File: config.mk
export PLATFORM = ihp-sg13g2
export DESIGN_NAME = ascii_seq_tx
export DESIGN_NICKNAME = d
export VERILOG_FILES = /design/src/rtl/ascii_seq_tx.sv
export SDC_FILE = /design/constraint.sdc
export NUM_CORES = 1
export LEC_CHECK = 0
export ABC_AREA = 1
export BUFFER_PORTS_ARGS = -buffer_cell sg13g2_buf_2
export CAP_MARGIN = 10
export CORE_ASPECT_RATIO = 1.75
export CORE_MARGIN = 22
export CORE_UTILIZATION = 56
export DETAILED_ROUTE_END_ITERATION = 8
export PLACE_DENSITY = 0.78
export SYNTH_ARGS = -nofsm -noshare
export SYNTH_HDL_FRONTEND = slang
export SYNTH_SLANG_ARGS = --single-unit
File: constraint.sdc
create_clock -name clk -period 5 [get_ports clk]
set_input_delay 0.25 -clock clk [delete_from_list [all_inputs] [get_ports clk]]
set_output_delay 0.25 -clock clk [all_outputs]
set_load 0.02 [all_outputs]
File: src/rtl/ascii_seq_tx.sv
// ASCII command-frame transmitter: NUL, decimal digits, operator, letters, NUL, then one idle gap.
// Optional build macro ASCII_SEQ_TX_ERR_INJECT_EN adds inject_err, which replaces the operator with '?'.
module ascii_seq_tx #(
  parameter int CLKS_PER_CHAR = 2604,
  parameter int NUM_W         = 10,
  parameter int DIG_MAX       = 4
) (
  input  logic             clk,
  input  logic             rst,
`ifdef ASCII_SEQ_TX_ERR_INJECT_EN
  input  logic             inject_err,
`endif
  input  logic             start,
  input  logic [NUM_W-1:0] num,
  input  logic             op_mul,
  input  logic [4:0]       letter_base,
  input  logic [3:0]       letter_cnt,
  output logic             busy,
  output logic [7:0]       ascii_char,
  output logic             char_valid,
  output logic             char_strobe,
  output logic             done
);

  localparam int BAUD_W = (CLKS_PER_CHAR > 2) ? $clog2(CLKS_PER_CHAR) : 1;
  localparam int DIG_W  = $clog2(DIG_MAX + 1);
  localparam int DIG_N  = 1 << DIG_W;
  localparam logic [BAUD_W-1:0] BAUD_MAX = BAUD_W'(CLKS_PER_CHAR - 1);
  localparam logic [DIG_W-1:0]  CONV_LAST = DIG_W'(DIG_MAX - 1);

  typedef enum logic [2:0] {
    S_IDLE, S_CONV, S_NUL0, S_DIG, S_OP, S_LET, S_NUL1, S_GAP
  } state_t;

  state_t            state_q;
  logic [NUM_W-1:0]  val_q;
  logic [3:0]        dig_q [DIG_N];
  logic [DIG_W-1:0]  ndig_q;
  logic [DIG_W-1:0]  step_q;
  logic              op_mul_q;
  logic              inj_q;
  logic [4:0]        base_q;
  logic [3:0]        cnt_q;
  logic [3:0]        let_i_q;
  logic [BAUD_W-1:0] baud_q;
  logic              busy_q;
  logic [7:0]        char_q;
  logic              valid_q;
  logic              strobe_q;
  logic              done_q;

  logic [NUM_W-1:0]  quot_d;
  logic [3:0]        rem_d;
  logic [3:0]        let_last_d;
  logic [7:0]        op_char_d;

  function automatic logic [7:0] digit_char(input logic [3:0] d);
    return {4'h3, d};
  endfunction

  // 6-bit sum keeps letter_base + index free of overflow before the mod-26 wrap.
  function automatic logic [7:0] letter_char(input logic [4:0] base, input logic [3:0] idx);
    logic [5:0] s;
    s = {1'b0, base} + {2'b00, idx};
    s = s % 6'd26;
    return 8'h41 + {2'b00, s};
  endfunction

  assign quot_d     = val_q / NUM_W'(10);
  assign rem_d      = 4'(val_q % NUM_W'(10));
  assign let_last_d = (cnt_q == 4'd0) ? 4'd0 : cnt_q - 4'd1;

`ifdef ASCII_SEQ_TX_ERR_INJECT_EN
  assign op_char_d = inj_q ? 8'h3F : (op_mul_q ? 8'h2A : 8'h2B);
`else
  assign op_char_d = op_mul_q ? 8'h2A : 8'h2B;
`endif

  always_ff @(posedge clk) begin
    if (rst) begin
      state_q  <= S_IDLE;
      val_q    <= '0;
      ndig_q   <= '0;
      step_q   <= '0;
      op_mul_q <= 1'b0;
      inj_q    <= 1'b0;
      base_q   <= '0;
      cnt_q    <= '0;
      let_i_q  <= '0;
      baud_q   <= '0;
      busy_q   <= 1'b0;
      char_q   <= '0;
      valid_q  <= 1'b0;
      strobe_q <= 1'b0;
      done_q   <= 1'b0;
      for (int i = 0; i < DIG_N; i++) dig_q[i] <= '0;
    end else begin
      strobe_q <= 1'b0;
      done_q   <= 1'b0;
      case (state_q)
        S_IDLE: begin
          if (start) begin
            val_q    <= num;
            op_mul_q <= op_mul;
`ifdef ASCII_SEQ_TX_ERR_INJECT_EN
            inj_q    <= inject_err;
`else
            inj_q    <= 1'b0;
`endif
            base_q   <= letter_base;
            cnt_q    <= letter_cnt;
            step_q   <= '0;
            ndig_q   <= DIG_W'(1);
            busy_q   <= 1'b1;
            state_q  <= S_CONV;
          end
        end
        S_CONV: begin
          dig_q[step_q] <= rem_d;
          if (val_q != '0) ndig_q <= step_q + 1'b1;
          val_q <= quot_d;
          if (step_q == CONV_LAST) begin
            state_q  <= S_NUL0;
            char_q   <= 8'h00;
            valid_q  <= 1'b1;
            strobe_q <= 1'b1;
            baud_q   <= BAUD_MAX;
          end else begin
            step_q <= step_q + 1'b1;
          end
        end
        S_GAP: begin
          if (baud_q == BAUD_W'(1)) done_q <= 1'b1;
          if (baud_q != '0) begin
            baud_q <= baud_q - 1'b1;
          end else begin
            busy_q  <= 1'b0;
            state_q <= S_IDLE;
          end
        end
        default: begin
          // Character states: hold for the baud period, then load the next character.
          if (baud_q != '0) begin
            baud_q <= baud_q - 1'b1;
          end else begin
            baud_q   <= BAUD_MAX;
            strobe_q <= 1'b1;
            case (state_q)
              S_NUL0: begin
                step_q  <= ndig_q - 1'b1;
                char_q  <= digit_char(dig_q[ndig_q - 1'b1]);
                state_q <= S_DIG;
              end
              S_DIG: begin
                if (step_q == '0) begin
                  char_q  <= op_char_d;
                  state_q <= S_OP;
                end else begin
                  step_q <= step_q - 1'b1;
                  char_q <= digit_char(dig_q[step_q - 1'b1]);
                end
              end
              S_OP: begin
                let_i_q <= '0;
                char_q  <= letter_char(base_q, 4'd0);
                state_q <= S_LET;
              end
              S_LET: begin
                if (let_i_q == let_last_d) begin
                  char_q  <= 8'h00;
                  state_q <= S_NUL1;
                end else begin
                  let_i_q <= let_i_q + 4'd1;
                  char_q  <= letter_char(base_q, let_i_q + 4'd1);
                end
              end
              S_NUL1: begin
                char_q   <= 8'h00;
                valid_q  <= 1'b0;
                strobe_q <= 1'b0;
                state_q  <= S_GAP;
              end
              default: state_q <= S_IDLE;
            endcase
          end
        end
      endcase
    end
  end

  assign busy        = busy_q;
  assign ascii_char  = char_q;
  assign char_valid  = valid_q;
  assign char_strobe = strobe_q;
  assign done        = done_q;

endmodule
File: ihp-sg13g2_excerpts/config.mk
# From ihp-sg13g2/config.mk (excerpt)
# The design's config.mk overrides what is set with ?=.
export DONT_USE_CELLS += \
sg13g2_lgcp_1 \
sg13g2_sighold \
sg13g2_slgcp_1 \
sg13g2_dfrbp_2
export MIN_ROUTING_LAYER    ?= Metal2
export MAX_ROUTING_LAYER    ?= Metal5
File: ihp-sg13g2_excerpts/tech.lef
# From ihp-sg13g2/lef/sg13g2_tech.lef (excerpt)
LAYER Metal1
  TYPE ROUTING ;
  DIRECTION HORIZONTAL ;
  PITCH 0.42 ;
  WIDTH 0.16 ;
END Metal1
LAYER Metal2
  TYPE ROUTING ;
  DIRECTION VERTICAL ;
  PITCH 0.48 ;
  WIDTH 0.20 ;
END Metal2
LAYER Metal3
  TYPE ROUTING ;
  DIRECTION HORIZONTAL ;
  PITCH 0.42 ;
  WIDTH 0.20 ;
END Metal3
LAYER Metal4
  TYPE ROUTING ;
  DIRECTION VERTICAL ;
  PITCH 0.48 ;
  WIDTH 0.20 ;
END Metal4
LAYER Metal5
  TYPE ROUTING ;
  DIRECTION HORIZONTAL ;
  PITCH 0.42 ;
  WIDTH 0.20 ;
END Metal5
# From ihp-sg13g2/lef/sg13g2_stdcell.lef (excerpt)
SITE CoreSite
  CLASS CORE ;
  SIZE 0.48 BY 3.78 ;
END CoreSite
File: ihp-sg13g2_excerpts/setRC.tcl
# From ihp-sg13g2/setRC.tcl (excerpt)
# Resistance in kohm and capacitance in pF, per um of wire. Final timing uses extracted values instead.
set_layer_rc -layer Metal2 -resistance 2.53519E-03 -capacitance 1.69121E-04
set_layer_rc -layer Metal3 -resistance 1.54329E-03 -capacitance 1.82832E-04
set_layer_rc -layer Metal4 -resistance 6.31424E-04 -capacitance 1.66454E-04
set_layer_rc -layer Metal5 -resistance 6.84051E-04 -capacitance 8.57431E-05
set_wire_rc -signal -resistance 2.07259E-03 -capacitance 1.73072E-04
set_wire_rc -clock -resistance 2.48603E-03 -capacitance 1.44812E-04
File: ihp-sg13g2_excerpts/cells.lib
/* Excerpt of the cell library that the flow read, with its values unchanged. Cells: for some kinds
   of gate, the type with the most instances after synthesis of run 1. It also covers part of the
   worst setup path after synthesis of run 1. Delay tables are given for some arcs of that path, cut
   to the rows and columns near its slews and loads. Other cells, attributes and tables are omitted.
   */
/* ihp-sg13g2/lib/sg13g2_stdcell_typ_1p20V_25C.lib */
library (sg13g2_stdcell_typ_1p20V_25C) {
  delay_model : table_lookup;
  capacitive_load_unit (1,pf);
  leakage_power_unit : "1pW";
  time_unit : "1ns";
  voltage_unit : "1V";
  input_threshold_pct_fall : 50;
  input_threshold_pct_rise : 50;
  nom_temperature : 25;
  nom_voltage : 1.2;
  output_threshold_pct_fall : 50;
  output_threshold_pct_rise : 50;
  slew_lower_threshold_pct_fall : 20;
  slew_lower_threshold_pct_rise : 20;
  slew_upper_threshold_pct_fall : 80;
  slew_upper_threshold_pct_rise : 80;
  operating_conditions (sg13g2_stdcell_typ_1p20V_25C) {
    process : 1;
    temperature : 25;
    voltage : 1.2;
  }
  lu_table_template (TIMING_DELAY_7x7ds1) {
    variable_1 : input_net_transition;
    variable_2 : total_output_net_capacitance;
  }
  cell (sg13g2_buf_4) {
    area : 14.5152;
    pin (X) {
      direction : "output";
      function : "A";
      max_capacitance : 1.2;
      timing () {
        related_pin : "A";
        timing_sense : positive_unate;
        timing_type : combinational;
        cell_rise (TIMING_DELAY_7x7ds1) {
          index_1 ("0.0186, 0.0966, 0.174");
          index_2 ("0.001, 0.0936");
          values ( \
            "0.0708627, 0.146472", \
            "0.112562, 0.189354", \
            "0.142069, 0.221334" \
          );
        }
      }
    }
    pin (A) {
      direction : "input";
      capacitance : 0.00370215;
    }
  }
  cell (sg13g2_dfrbpq_1) {
    area : 48.9888;
    cell_leakage_power : 510.516;
    pin (Q) {
      direction : "output";
      function : "IQ";
      max_capacitance : 0.3;
    }
    pin (CLK) {
      direction : "input";
      capacitance : 0.00276968;
    }
    pin (D) {
      direction : "input";
      capacitance : 0.00141962;
    }
    pin (RESET_B) {
      direction : "input";
      capacitance : 0.00508666;
    }
    ff (IQ,IQN) {
      clear : "RESET_B'";
      clocked_on : "CLK";
      next_state : "D";
    }
  }
  cell (sg13g2_inv_1) {
    area : 5.4432;
    cell_leakage_power : 63.0032;
    pin (Y) {
      direction : "output";
      function : "!(A)";
      max_capacitance : 0.3;
    }
    pin (A) {
      direction : "input";
      capacitance : 0.00286745;
    }
  }
  cell (sg13g2_nand2_1) {
    area : 7.2576;
    cell_leakage_power : 81.2456;
    pin (Y) {
      direction : "output";
      function : "!(A*B)";
      max_capacitance : 0.3;
    }
    pin (A) {
      direction : "input";
      capacitance : 0.00288593;
    }
    pin (B) {
      direction : "input";
      capacitance : 0.00297812;
    }
  }
  cell (sg13g2_nand2_2) {
    area : 10.8864;
    pin (Y) {
      direction : "output";
      function : "!(A*B)";
      max_capacitance : 0.6;
      timing () {
        related_pin : "B";
        timing_sense : negative_unate;
        timing_type : combinational;
        cell_fall (TIMING_DELAY_7x7ds1) {
          index_1 ("0.0186, 0.0966");
          index_2 ("0.001, 0.0468, 0.078");
          values ( \
            "0.0335398, 0.133185, 0.199677", \
            "0.0573555, 0.170153, 0.237361" \
          );
        }
      }
    }
    pin (A) {
      direction : "input";
      capacitance : 0.00559162;
    }
    pin (B) {
      direction : "input";
      capacitance : 0.00571313;
    }
  }
  cell (sg13g2_nor2_2) {
    area : 10.8864;
    pin (Y) {
      direction : "output";
      function : "!(A+B)";
      max_capacitance : 0.3;
      timing () {
        related_pin : "B";
        timing_sense : negative_unate;
        timing_type : combinational;
        cell_rise (TIMING_DELAY_7x7ds1) {
          index_1 ("0.0186, 0.0966");
          index_2 ("0.001, 0.0234");
          values ( \
            "0.0310609, 0.0993172", \
            "0.0515849, 0.133242" \
          );
        }
      }
    }
    pin (A) {
      direction : "input";
      capacitance : 0.00580332;
    }
    pin (B) {
      direction : "input";
      capacitance : 0.00560432;
    }
  }
  cell (sg13g2_o21ai_1) {
    area : 9.072;
    pin (Y) {
      direction : "output";
      function : "!((A1+A2)*B1)";
      max_capacitance : 0.3;
      timing () {
        related_pin : "A2";
        timing_sense : negative_unate;
        timing_type : combinational;
        cell_rise (TIMING_DELAY_7x7ds1) {
          index_1 ("0.0186, 0.0966");
          index_2 ("0.001, 0.0234");
          values ( \
            "0.0584838, 0.216364", \
            "0.0878974, 0.251992" \
          );
        }
      }
    }
    pin (A1) {
      direction : "input";
      capacitance : 0.00337155;
    }
    pin (A2) {
      direction : "input";
      capacitance : 0.0033406;
    }
    pin (B1) {
      direction : "input";
      capacitance : 0.00320963;
    }
  }
  cell (sg13g2_or2_1) {
    area : 9.072;
    pin (X) {
      direction : "output";
      function : "(A+B)";
      max_capacitance : 0.3;
      timing () {
        related_pin : "B";
        timing_sense : positive_unate;
        timing_type : combinational;
        cell_fall (TIMING_DELAY_7x7ds1) {
          index_1 ("0.0186, 0.0966");
          index_2 ("0.001, 0.0234, 0.039");
          values ( \
            "0.0860163, 0.150795, 0.186651", \
            "0.117977, 0.183621, 0.219802" \
          );
        }
      }
    }
    pin (A) {
      direction : "input";
      capacitance : 0.00246875;
    }
    pin (B) {
      direction : "input";
      capacitance : 0.00229712;
    }
  }
}
# Use of the excerpt's cells after synthesis of run 1
[synth_cell_usage]
columns = ["cell_type", "n", "area_um2"]
rows = [
  ["nand2_1", 157, 1139.4],
  ["inv_1", 93, 506.2],
  ["dfrbpq_1", 88, 4311.0],
  ["o21ai_1", 62, 562.5],
  ["nand2_2", 29, 315.7],
  ["buf_4", 2, 29.0],
  ["nor2_2", 1, 10.9],
  ["or2_1", 1, 9.1],
  ["types not in the excerpt (25)", 348, 3247.1],
  ["all cells", 781, 10131.0],
]

# Slew, load and delay along the worst setup path after synthesis of run 1
# Ideal clock, no wire load.
[synth_path_start]
path_type = "register to register"
launch_clk_at_ns = 0.0000
[synth_arcs]
columns = ["cell_type", "arc", "edges", "in_slew_ns", "fanout", "output_load_pF", "cell_delay_ns", "t_out_ns"]
rows = [
  ["dfrbpq_1", "CLK -> Q", "rise -> fall", 0.0000, 1, 0.0084, 0.1635, 0.1635],
  ["buf_8", "A -> X", "fall -> fall", 0.0358, 7, 0.0230, 0.0790, 0.2425],
  ["nor2_2", "B -> Y", "fall -> rise", 0.0248, 3, 0.0117, 0.0658, 0.3083],
  ["nand2_2", "A -> Y", "rise -> fall", 0.0691, 4, 0.0117, 0.0680, 0.3762],
  ["nand3_1", "B -> Y", "fall -> rise", 0.0550, 2, 0.0062, 0.0589, 0.4351],
  ["nand3_1", "B -> Y", "rise -> fall", 0.0496, 2, 0.0077, 0.1054, 0.5405],
  ["or2_1", "B -> X", "fall -> fall", 0.0899, 2, 0.0055, 0.1284, 0.6689],
  ["nor2b_2", "B_N -> Y", "fall -> fall", 0.0364, 2, 0.0057, 0.0846, 0.7535],
  ["nand3_1", "B -> Y", "fall -> rise", 0.0272, 4, 0.0125, 0.0660, 0.8195],
  ["nand3_1", "B -> Y", "rise -> fall", 0.0727, 4, 0.0111, 0.1348, 0.9543],
  ["nand3_1", "C -> Y", "fall -> rise", 0.1174, 3, 0.0090, 0.0958, 1.0501],
  ["nand3_1", "A -> Y", "rise -> fall", 0.0732, 3, 0.0085, 0.1103, 1.1604],
  ["nand3_1", "A -> Y", "fall -> rise", 0.1008, 3, 0.0140, 0.0988, 1.2592],
  ["nand2_2", "B -> Y", "rise -> fall", 0.0888, 2, 0.0110, 0.0792, 1.3385],
  ["nand2_2", "A -> Y", "fall -> rise", 0.0511, 2, 0.0092, 0.0419, 1.3803],
  ["nand2_2", "A -> Y", "rise -> fall", 0.0525, 3, 0.0109, 0.0605, 1.4408],
  ["nand2_2", "A -> Y", "fall -> rise", 0.0499, 2, 0.0058, 0.0359, 1.4767],
  ["nand3_1", "A -> Y", "rise -> fall", 0.0314, 3, 0.0093, 0.0993, 1.5760],
  ["buf_4", "A -> X", "fall -> fall", 0.1011, 10, 0.0292, 0.1212, 1.6971],
  ["o21ai_1", "A2 -> Y", "fall -> rise", 0.0393, 1, 0.0039, 0.0866, 1.7838],
  ["buf_4", "A -> X", "rise -> rise", 0.0775, 8, 0.0455, 0.1391, 1.9229],
  ["nand2_2", "A -> Y", "rise -> fall", 0.0629, 1, 0.0055, 0.0507, 1.9736],
  ["nand2_2", "A -> Y", "fall -> rise", 0.0568, 1, 0.0014, 0.0302, 2.0038],
]
[synth_capture]
arrival_ns = 2.0038
t_required_ns = 4.8828
path_slack_ns = 2.8790

==> summary.md, run 1 <==
| Metric | Value |
|---|---|
| Fill count | `938` |
| CTS Buf Count | `17` |
| Syn_area_per_cell | `13.0 sq um` |
| Final ANT Viol Nets | `0` |
| Share of post-route cells with drive strength above 1 | `9.53%` |
| FMAX | `361 MHz` |
| Setup Skew | `0.00653 ns` |
| DP HPWL | `16.4 mm` |
| First-pass GRT wire length | `32.5 mm` |
| Multi-input combinational cell area | `5020 sq um` |
| Yosys warns | `1` |
| Non-Filler Instances | `923` |
| Worst min-delay path class | `in -> reg` |
| Die height | `222 um` |
| Row cnt | `46` |
| Die area | `32,300 sq um` |
| Status | `complete, but fails checks` |
| Sequential share of the synthesized area | `42.6%` |
| Post-synth top area share | `42.6%` |
| Post-layout nets | `940` |
| Main flop type after synthesis | `dfrbpq_1` |
| Worst setup SP type | `register` |
| Vias after detailed routing | `5,572` |
| Routed WL | `20.6 mm` |
| Placer Congestion | `0.487` |
| Worst Path Required | `5.18 ns` |
| Worst-case clock buffer depth | `2` |
| Final hold slack | `0.116 ns` |
| Max Slew Vio Count | `0` |
| DRT iter0 DRCs | `450` |
| Worst-margin pin slew | `0.604 ns` |
| Flops & latches, synth | `88` |
| CP max stage delay | `0.54 ns` |
| CTS clk-pin slew, worst paths | `0.03 ns` |
| Root Buffer | `buf_8` |
| PortBufs | `33` |
| Final setup vio count | `0` |
| Die width | `146 um` |
| Core area | `17,600 sq um` |
| Well Taps | `0` |
| Failing checks | `fanout limit` |
| Netlist Area Pre-Place | `10,100 sq um` |
| Worst-Skew Late Latency | `0.30 ns` |
| Drt wl/cell | `22.4 um` |
| Arrival time at the worst endpoint | `2.95 ns` |
| Tcrit/Tclk final | `55.3%` |
| Crit Path Class | `reg -> reg` |
| Top cells by count, synth | `nand2_1 (157), inv_1 (93), dfrbpq_1 (88)` |
| Final Hold Fails | `0` |
| Synth area leader | `dfrbpq_1` |
| Top cells by area, synth | `dfrbpq_1 (43%), nand2_1 (11%), a21oi_1 (5.6%)` |
| Number of diodes | `0` |
| Number of post-CTS setup repair buffers | `0` |
| Critical path fanouts, max | `8` |
| Fin Setup TNS | `0 ns` |
| Netlist cell types | `33` |
| Post-DR vias/cell | `6.04` |
| Cells after DPL | `898` |
| RSZ-0062 raised after global routing | `no` |
| Gr usage total | `8.92%` |
| Clock sinks | `88` |
| Drt pass-1 iters | `6` |
| Endpoint class of the critical path | `register` |
| Initial core utilization | `57.5%` |
| Number of global-route vias before repair | `5,227` |
| GRT overflow | `0` |
| Tmin final | `2.77 ns` |
| Largest net degree at the start of global routing | `17` |
| Sequential standard cell area | `4310 sq um` |
| # resized after CTS | `0` |
| Max_cap viols | `0` |
| Critical path's slowest cell | `o21ai_1` |
| Hold Buf Count CTS | `0` |
| Initial antenna violation count | `0` |
| CTS tree | `done` |
| Io pins | `35` |
| DRC | `0` |
| Cells after Synth | `781` |
| Max-fanout violation count | `1` |
| CP Cell Sequence | `inv_1 > nor2_1 > nor2_1 > a21oi_2 > nand3_1 > nand2_1 > nand2_2 > nand3_1 > nand3_1 > nand3_1 > nand3_1 > nand3_1 > nand2_2 > nand2_2 > nand2_2 > nand2_2 > nand3_1 > o21ai_1 > nand2_2 > nand2_2` |
| Area growth from synthesis to layout | `16.3%` |
| CTS H-tree depth | `4` |
| Max-slew headroom | `75.9%` |
| Most numerous cell in the Yosys netlist | `nand2_1` |
==> per-stage QoR <==
step	worst slack, ns	area [sq um]	utilization (%)
after global routing	1.96	11800	66.9
after global placement	2.51	11000	62.4
after CTS	2.26	11800	66.9
final	2.23	11800	66.9
after detailed placement	2.29	11000	62.4
after floorplan	2.88	10800	-
==> path summary, 6_finish.rpt <==
path / start / to / slack [ns] / cells after the start
hold / removal: letter_base[4] / base_q[4] / 0.12 / 3
setup reg to reg: val_q[7] / dig_q[2][1] / 2.23 / 20
hold reg to reg: baud_q[4] / done / 0.30 / 1
setup / recovery: val_q[7] / dig_q[2][1] / 2.23 / 20
==> cell families after synthesis <==
family,Yosys count,share of synthesized area (%)
buffers and inverters,125,7.77
other,2,0.143
flip-flops,88,42.6
AO/OA/AOI/OAI,153,14.6
XOR/XNOR,18,2.58
AND/OR/NAND/NOR,395,32.4
==> registers in the layout, summed over array words and instances (netlist names), 4 cells and up <==
signal / count
dig_q: 32
baud_q: 12
val_q: 10
ascii_char: 7
base_q: 5
cnt_q: 4
let_i_q: 4
==> critical path: cells and delay by family, from the launching register on <==
family	cells	cell delay [ns]
and+or+nand+nor	17	1.71
AOI/OAI and AO/OA	2	0.65
DFF	1	0.23
buffers and inverters	1	0.08
==> layer usage <==
| metal | GRT usage [%] | wire length [um] | share of wire (%) |
|---|---|---|---|
| Metal5 | 0 | 8 | 0.039 |
| Metal4 | 1.05 | 2070 | 10 |
| Metal3 | 11.0 | 7320 | 35 |
| Metal2 | 25.8 | 11200 | 54 |
==> layout make-up <==
type / instances / share of cell area, %
sequential: 88 / 36.6
clock buffer: 17 / 6.36
clock inverter: 8 / 0.370
timing repair buffer: 59 / 4.14
inverter: 96 / 4.48
tie: 89 / 5.48
multi-input combinational: 566 / 42.6
==> layout by cell type, fill, tap and decap left out <==
cell and n:
and2_1 4, a221oi_1 7, nor2b_2 1, nor3_1 21
nor4_1 3, buf_2 33, tiehi 88, nand2b_2 1
inv_1 101, a21oi_2 1, a21o_1 4, nor2_2 1
buf_1 26, nor2b_1 12, buf_8 1, nand2_2 29
nand2b_1 19, nand2_1 157, xor2_1 5, tielo 1
inv_2 3, nand4_1 18, xnor2_1 13, nor2_1 70
nand3b_1 1, nand3_1 55, a21oi_1 62, or2_1 1
a22oi_1 17, o21ai_1 62, dfrbpq_1 88, buf_16 16
or2_2 2
Power of run 1 is not shown: default switching activity piles up to over one toggle a cycle in this logic, so the estimate is an artifact.
==> run 2, diff against run 1 <==
--- a/config.mk
+++ b/config.mk
@@ -10,9 +10,9 @@
 export CAP_MARGIN = 10
 export CORE_ASPECT_RATIO = 1.75
 export CORE_MARGIN = 22
-export CORE_UTILIZATION = 56
+export CORE_UTILIZATION = 55
 export DETAILED_ROUTE_END_ITERATION = 8
-export PLACE_DENSITY = 0.78
+export PLACE_DENSITY = 0.8
 export SYNTH_ARGS = -nofsm -noshare
 export SYNTH_HDL_FRONTEND = slang
 export SYNTH_SLANG_ARGS = --single-unit
==> constraint.sdc (replaced) <==
create_clock -name clk -period 2.25 [get_ports clk]
set_input_delay 0.1125 -clock clk [delete_from_list [all_inputs] [get_ports clk]]
set_output_delay 0.1125 -clock clk [all_outputs]
set_load 0.02 [all_outputs]
==> run 2 against run 1 <==
- the flow finishes with violations (fanout limit, setup timing)
- non-clock buffer count up 62
- flip-flop and latch count unchanged
- hold slack worse by 0.090 ns
- register-to-register slack worse by 2.4 ns
- worst setup slack worse by 2.4 ns
- count of clock-buffer cells in the layout unchanged
- clock skew up 0.0011 ns
- largest cell class unchanged
==> summary.md, run 2 (synthesis results as in run 1) <==
| Metric | Value |
|---|---|
| Status | `complete, but fails checks` |
| Failing checks | `fanout limit, setup timing` |
| Biggest register | `dig_q` |
| Final ANT Viol Nets | `0 (unchanged)` |
| Arrival time at the worst endpoint | `2.61 ns (-0.34 ns)` |
| Worst-margin pin slew | `0.474 ns (-0.130 ns)` |
| PortBufs | `33 (unchanged)` |
| Routed WL | `21.4 mm (+3.6%)` |
| Root Buffer | `buf_8` |
| Hold path depth | `3 (unchanged)` |
| Max_cap viols | `0 (unchanged)` |
| Crit Path Class | `reg -> reg` |
| Worst-case clock buffer depth | `2 (unchanged)` |
| Vias after detailed routing | `5,792 (+3.9%)` |
| Worst-Skew Late Latency | `0.30 ns (about the same)` |
| Clock sinks | `88 (unchanged)` |
| Tmin final | `2.43 ns (-0.335 ns)` |
| Die area | `32,800 sq um (+1.4%)` |
| DP HPWL | `16.0 mm (-2.7%)` |
| Setup Skew | `0.00763 ns (+0.00110 ns)` |
| Worst Path Required | `2.43 ns (-2.75 ns)` |
| Commonest cells after routing, fill and taps aside | `nand2_1 (142), inv_1 (100), tiehi (88)` |
| RSZ-0062 raised after global routing | `yes` |
| Post-layout util | `68.5% (+1.5 points)` |
| Initial antenna violation count | `0 (unchanged)` |
| Max Slew Vio Count | `0 (unchanged)` |
| Max-fanout violation count | `1 (unchanged)` |
| Post-layout nets | `1,002 (+6.6%)` |
| Cells after DPL | `911 (+1.4%)` |
| CTS tree | `done` |
| First-pass GRT wire length | `34.3 mm (+5.4%)` |
| Well Taps | `0 (unchanged)` |
| Critical path fanouts, max | `8 (unchanged)` |
| GRT overflow | `0 (unchanged)` |
| Non-Filler Instances | `985 (+6.7%)` |
| Core area | `18,200 sq um (+3.1%)` |
| Wire length on Metal4 | `1.84 mm (-11%)` |
| CTS H-tree depth | `4 (unchanged)` |
| Area growth from synthesis to layout | `22.7%` |
| DRC | `0 (unchanged)` |
| Initial core utilization | `55.8% (-1.8 points)` |
| Final Hold Fails | `0 (unchanged)` |
| Gr usage total | `9.22% (+0.30 points)` |
| FMAX | `411 MHz (+14%)` |
| Number of diodes | `0 (unchanged)` |
| Fill count | `942 (+0.43%)` |
| Drt pass-1 iters | `4 (-2)` |
| Max FFs per register | `32 (unchanged)` |
| Cells on worst reg2reg path | `24 (+20%)` |
| Share of post-route cells with drive strength above 1 | `12.8% (+3.3 points)` |
| Final setup vio count | `25 (+25)` |
| Die width | `147 um (+0.63%)` |
| Fin Setup TNS | `-3.84 ns (-3.84 ns)` |
| Endpoint class of the critical path | `register` |
| Metal2 WL | `12.1 mm (+7.4%)` |
| Drt wl/cell | `21.7 um (-3.0%)` |
| Worst min-delay path class | `in -> reg` |
| R2R Setup Slk | `-0.18 ns (-2.41 ns)` |
| Row cnt | `47 (+2.2%)` |
| Tcrit/Tclk final | `108% (+53 points)` |
| Io pins | `35 (unchanged)` |
| Final hold slack | `0.0257 ns (-0.0900 ns)` |
| Die height | `224 um (+0.73%)` |
| Post-DR vias/cell | `5.88 (-2.6%)` |
| Worst setup SP type | `register` |
| Metal3 WL post-DR | `7.45 mm (+1.8%)` |
| Setup WS post-layout | `-0.182 ns (-2.41 ns)` |
| Number of global-route vias before repair | `5,422 (+3.7%)` |
| CTS Buf Count | `17 (unchanged)` |
| CTS clk-pin slew, worst paths | `0.03 ns (about the same)` |
| Placer Congestion | `0.491 (+0.86%)` |
| DRT iter0 DRCs | `461 (+2.4%)` |
| Max-slew headroom | `81.1% (+5.2 points)` |
| Leading cell type in the layout, fill and taps excluded | `nand2_1` |
| Top Registers | `dig_q: 32 flops, baud_q: 12 flops, val_q: 10 flops` |
| Largest net degree at the start of global routing | `17 (unchanged)` |
-- run 2: area by class of cell --
| cell class | count | area, sq um | area share, % |
|---|---|---|---|
| Multi-Input combinational cell | 566 | 5100 | 41.0 |
| Sequential cell | 88 | 4320 | 34.8 |
| Timing Repair Buffer | 121 | 1040 | 8.33 |
| Clock buffer | 17 | 749 | 6.03 |
| Tie cell | 89 | 646 | 5.19 |
| Inverter | 96 | 533 | 4.29 |
| Clock inverter | 8 | 43.5 | 0.350 |
-- run 2: metrics by stage --
stage	setup slack (ns)	cell area (sq um)
3_5_place_dp	-0.120	11100
4_1_cts	0.000539	12300
5_1_grt	-0.404	12400
3_3_place_gp	-0.0100	11100
6_report	-0.182	12400
2_1_floorplan	0.129	10800
-- run 2: repair_timing --
item,in CTS,in global routing
endpoints found under the setup margin,24,33
hold buffers,2,2
setup buffers,42,12
hold endpoints to repair,2,2
resized for setup,16,19
pin swaps,21,20
-- run 2: worst paths after layout --
path | startpoint | to
worst max-delay path | val_q[7] | dig_q[1][2]
worst min-delay path | letter_base[1] | base_q[1]
worst max register to register | val_q[7] | dig_q[1][2]
worst min register to register | ascii_char[5] | ascii_char[5]
-- run 2: critical path, stage by stage, from the launching register on --
cell	delay (ns)
dfrbpq_2	0.20
nor2_2	0.08
buf_2	0.09
nand2_2	0.08
nand3_1	0.08
nand3_1	0.13
nand2_2	0.07
buf_1	0.09
nand2_2	0.06
nor2b_2	0.06
nand3_1	0.10
nand3_1	0.10
nand3_1	0.12
nand3_1	0.09
nand3_1	0.17
nand2b_2	0.05
nand2_1	0.06
nand2_2	0.06
nand3_1	0.20
nand3_1	0.11
nand2_1	0.09
nand2_2	0.05
buf_8	0.09
nand2_1	0.05
nand2_1	0.04
-- run 2: routing by layer --
metal | vias up | GRT usage, % | part of all wire, %
Metal5 | - | 0 | 0
Metal4 | 2 | 0.613 | 8.6
Metal1 | 2945 | - | -
Metal2 | 2534 | 26.9 | 57
Metal3 | 311 | 11.4 | 35
Power of run 2 is left out for the same reason.
==> run 3, diff against run 2 <==
--- a/config.mk
+++ b/config.mk
@@ -13,6 +13,7 @@
 export CORE_UTILIZATION = 55
 export DETAILED_ROUTE_END_ITERATION = 8
 export PLACE_DENSITY = 0.8
+export SKIP_CTS_REPAIR_TIMING = 1
 export SYNTH_ARGS = -nofsm -noshare
 export SYNTH_HDL_FRONTEND = slang
 export SYNTH_SLANG_ARGS = --single-unit
==> run 3 against run 2 <==
- the run still ends with fanout limit, setup timing unresolved
- first-iteration DRC count fell by 18%
- final cell count decreased by 2.8%
- core utilization fell by 1.4 points
- critical path type unchanged
- largest cell class unchanged
==> summary.md, run 3 (synthesis results as in run 1) <==
| Metric | Value |
|---|---|
| Status | `complete, but fails checks` |
| Failing checks | `fanout limit, setup timing` |
| Fill count | `957 (+1.6%)` |
| Worst-case clock buffer depth | `2 (unchanged)` |
| Tcrit/Tclk final | `106% (-1.7 points)` |
| Arrival time at the worst endpoint | `2.58 ns (-0.03 ns)` |
| Core area | `18,200 sq um (unchanged)` |
| DP Worst Slack | `-0.120 ns (unchanged)` |
| Die height | `224 um (unchanged)` |
| Number of global-route vias before repair | `5,183 (-4.4%)` |
| Share of post-route cells with drive strength above 1 | `12.1% (-0.67 points)` |
| Die width | `147 um (unchanged)` |
| Drt pass-1 iters | `4 (unchanged)` |
| Tmin final | `2.39 ns (-0.0378 ns)` |
| Initial core utilization | `55.8% (unchanged)` |
| Row cnt | `47 (unchanged)` |
| Number of diodes | `0 (unchanged)` |
| Max FFs per register | `32 (unchanged)` |
| Max Slew Vio Count | `0 (unchanged)` |
| PortBufs | `33 (unchanged)` |
| CTS H-tree depth | `4 (unchanged)` |
| Gr usage total | `8.67% (-0.56 points)` |
| Worst min-delay path class | `in -> reg` |
| Cells after DPL | `911 (unchanged)` |
| Worst-margin pin slew | `0.450 ns (-0.0239 ns)` |
| Initial antenna violation count | `0 (unchanged)` |
| Post-layout util | `67.1% (-1.4 points)` |
| Non-Filler Instances | `957 (-2.8%)` |
| CTS clk-pin slew, worst paths | `0.03 ns (about the same)` |
| Placer Congestion | `0.491 (unchanged)` |
| Drt wl/cell | `21.6 um (-0.26%)` |
| Final setup vio count | `24 (-4.0%)` |
| Setup WS post-layout | `-0.144 ns (+0.0378 ns)` |
| Metal2 WL | `11.9 mm (-1.4%)` |
| Vias after detailed routing | `5,635 (-2.7%)` |
| Io pins | `35 (unchanged)` |
| Well Taps | `0 (unchanged)` |
| GRT overflow | `0 (unchanged)` |
| Routed WL | `20.7 mm (-3.1%)` |
| DRC | `0 (unchanged)` |
| Post-layout nets | `974 (-2.8%)` |
| Die area | `32,800 sq um (unchanged)` |
| CTS Buf Count | `17 (unchanged)` |
| Max_cap viols | `0 (unchanged)` |
| DP HPWL | `16.0 mm (unchanged)` |
| Top Registers | `dig_q: 32 flops, baud_q: 12 flops, val_q: 10 flops` |
| Clock sinks | `88 (unchanged)` |
| Final ANT Viol Nets | `0 (unchanged)` |
| Root Buffer | `buf_8` |
| Post-DR vias/cell | `5.89 (+0.14%)` |
| Endpoint class of the critical path | `register` |
| Area growth from synthesis to layout | `20.2%` |
| Crit Path Class | `reg -> reg` |
| CTS tree | `done` |
| Final Hold Fails | `0 (unchanged)` |
| DRT iter0 DRCs | `378 (-18%)` |
| Metal3 WL post-DR | `7.37 mm (-1.1%)` |
| First-pass GRT wire length | `32.3 mm (-5.8%)` |
| Critical path fanouts, max | `8 (unchanged)` |
| Worst-Skew Late Latency | `0.30 ns (about the same)` |
| FMAX | `418 MHz (+1.6%)` |
| Final hold slack | `0.0274 ns (+0.00170 ns)` |
| Worst Path Required | `2.43 ns (about the same)` |
| Worst setup SP type | `register` |
| Max-fanout violation count | `1 (unchanged)` |
| Wire length on Metal4 | `1.42 mm (-23%)` |
| RSZ-0062 raised after global routing | `yes` |
| Setup Skew | `0.00921 ns (+0.00158 ns)` |
| Biggest register | `dig_q` |
| Leading cell type in the layout, fill and taps excluded | `nand2_1` |
| Commonest cells after routing, fill and taps aside | `nand2_1 (146), inv_1 (98), tiehi (88)` |
| Max-slew headroom | `82.1% (+0.95 points)` |
| Largest net degree at the start of global routing | `17 (unchanged)` |
-- run 3: cell count changes in the layout (fill, tap and decap cells not counted) --
cell           previous run  this run
buf_1                    74        54
buf_2                    40        34
nand2_1                 142       146
nand2_2                  44        40
inv_1                   100        98
inv_2                     3         5
buf_8                     4         3
dlygate4sd3_1             4         3
nor2_1                   67        68
nor2_2                    4         3
-- run 3: final cells by class --
cell class,instances,area (sq um),share of cell area (%)
repair buffers,93,797,6.54
multi-input cells,566,5090,41.8
tie cells,89,646,5.30
inverters,96,537,4.41
clock inverters,8,43.5,0.358
clock buffers,17,749,6.15
flip-flops and latches,88,4320,35.5
-- run 3: stage by stage --
step	cell area, sq um	setup TNS (ns)
2_1_floorplan	10800	0
3_3_place_gp	11100	-0.0100
3_5_place_dp	11100	-2.30
4_1_cts	11900	-2.81
5_1_grt	12200	-7.00
6_report	12200	-2.76
-- run 3: critical path, stage by stage, from the launching register on --
cell	delay, ns
dfrbpq_2	0.20
nor2_2	0.09
buf_1	0.10
nand3_1	0.13
nand3_1	0.08
buf_1	0.10
nand2_2	0.07
nor2b_2	0.06
nand3_1	0.16
nand3_1	0.13
nand3_1	0.12
nand3_1	0.10
nand3_1	0.17
nand2_2	0.07
nand2_2	0.06
nand2_2	0.05
nand4_1	0.18
nand3_1	0.11
nand2_1	0.07
nand2_2	0.11
nand2_1	0.08
nand2_1	0.04
-- run 3: layer usage --
layer | GRT usage, % | vias to the layer above | part of all wire, %
Metal4 | 0.390 | 4 | 6.9
Metal1 | - | 2886 | -
Metal3 | 10.9 | 242 | 36
Metal5 | 0 | - | 0.019
Metal2 | 25.1 | 2503 | 58
-- run 3: path summary, 6_finish.rpt --
path	end	depth (start not counted)	slack, ns	start
min reg2reg	ascii_char[5]	2	0.30	ascii_char[5]
max reg2reg	dig_q[3][2]	21	-0.14	val_q[8]
min	val_q[7]	3	0.03	num[7]
max	dig_q[3][2]	21	-0.14	val_q[8]
Power of run 3 is left out for the same reason.
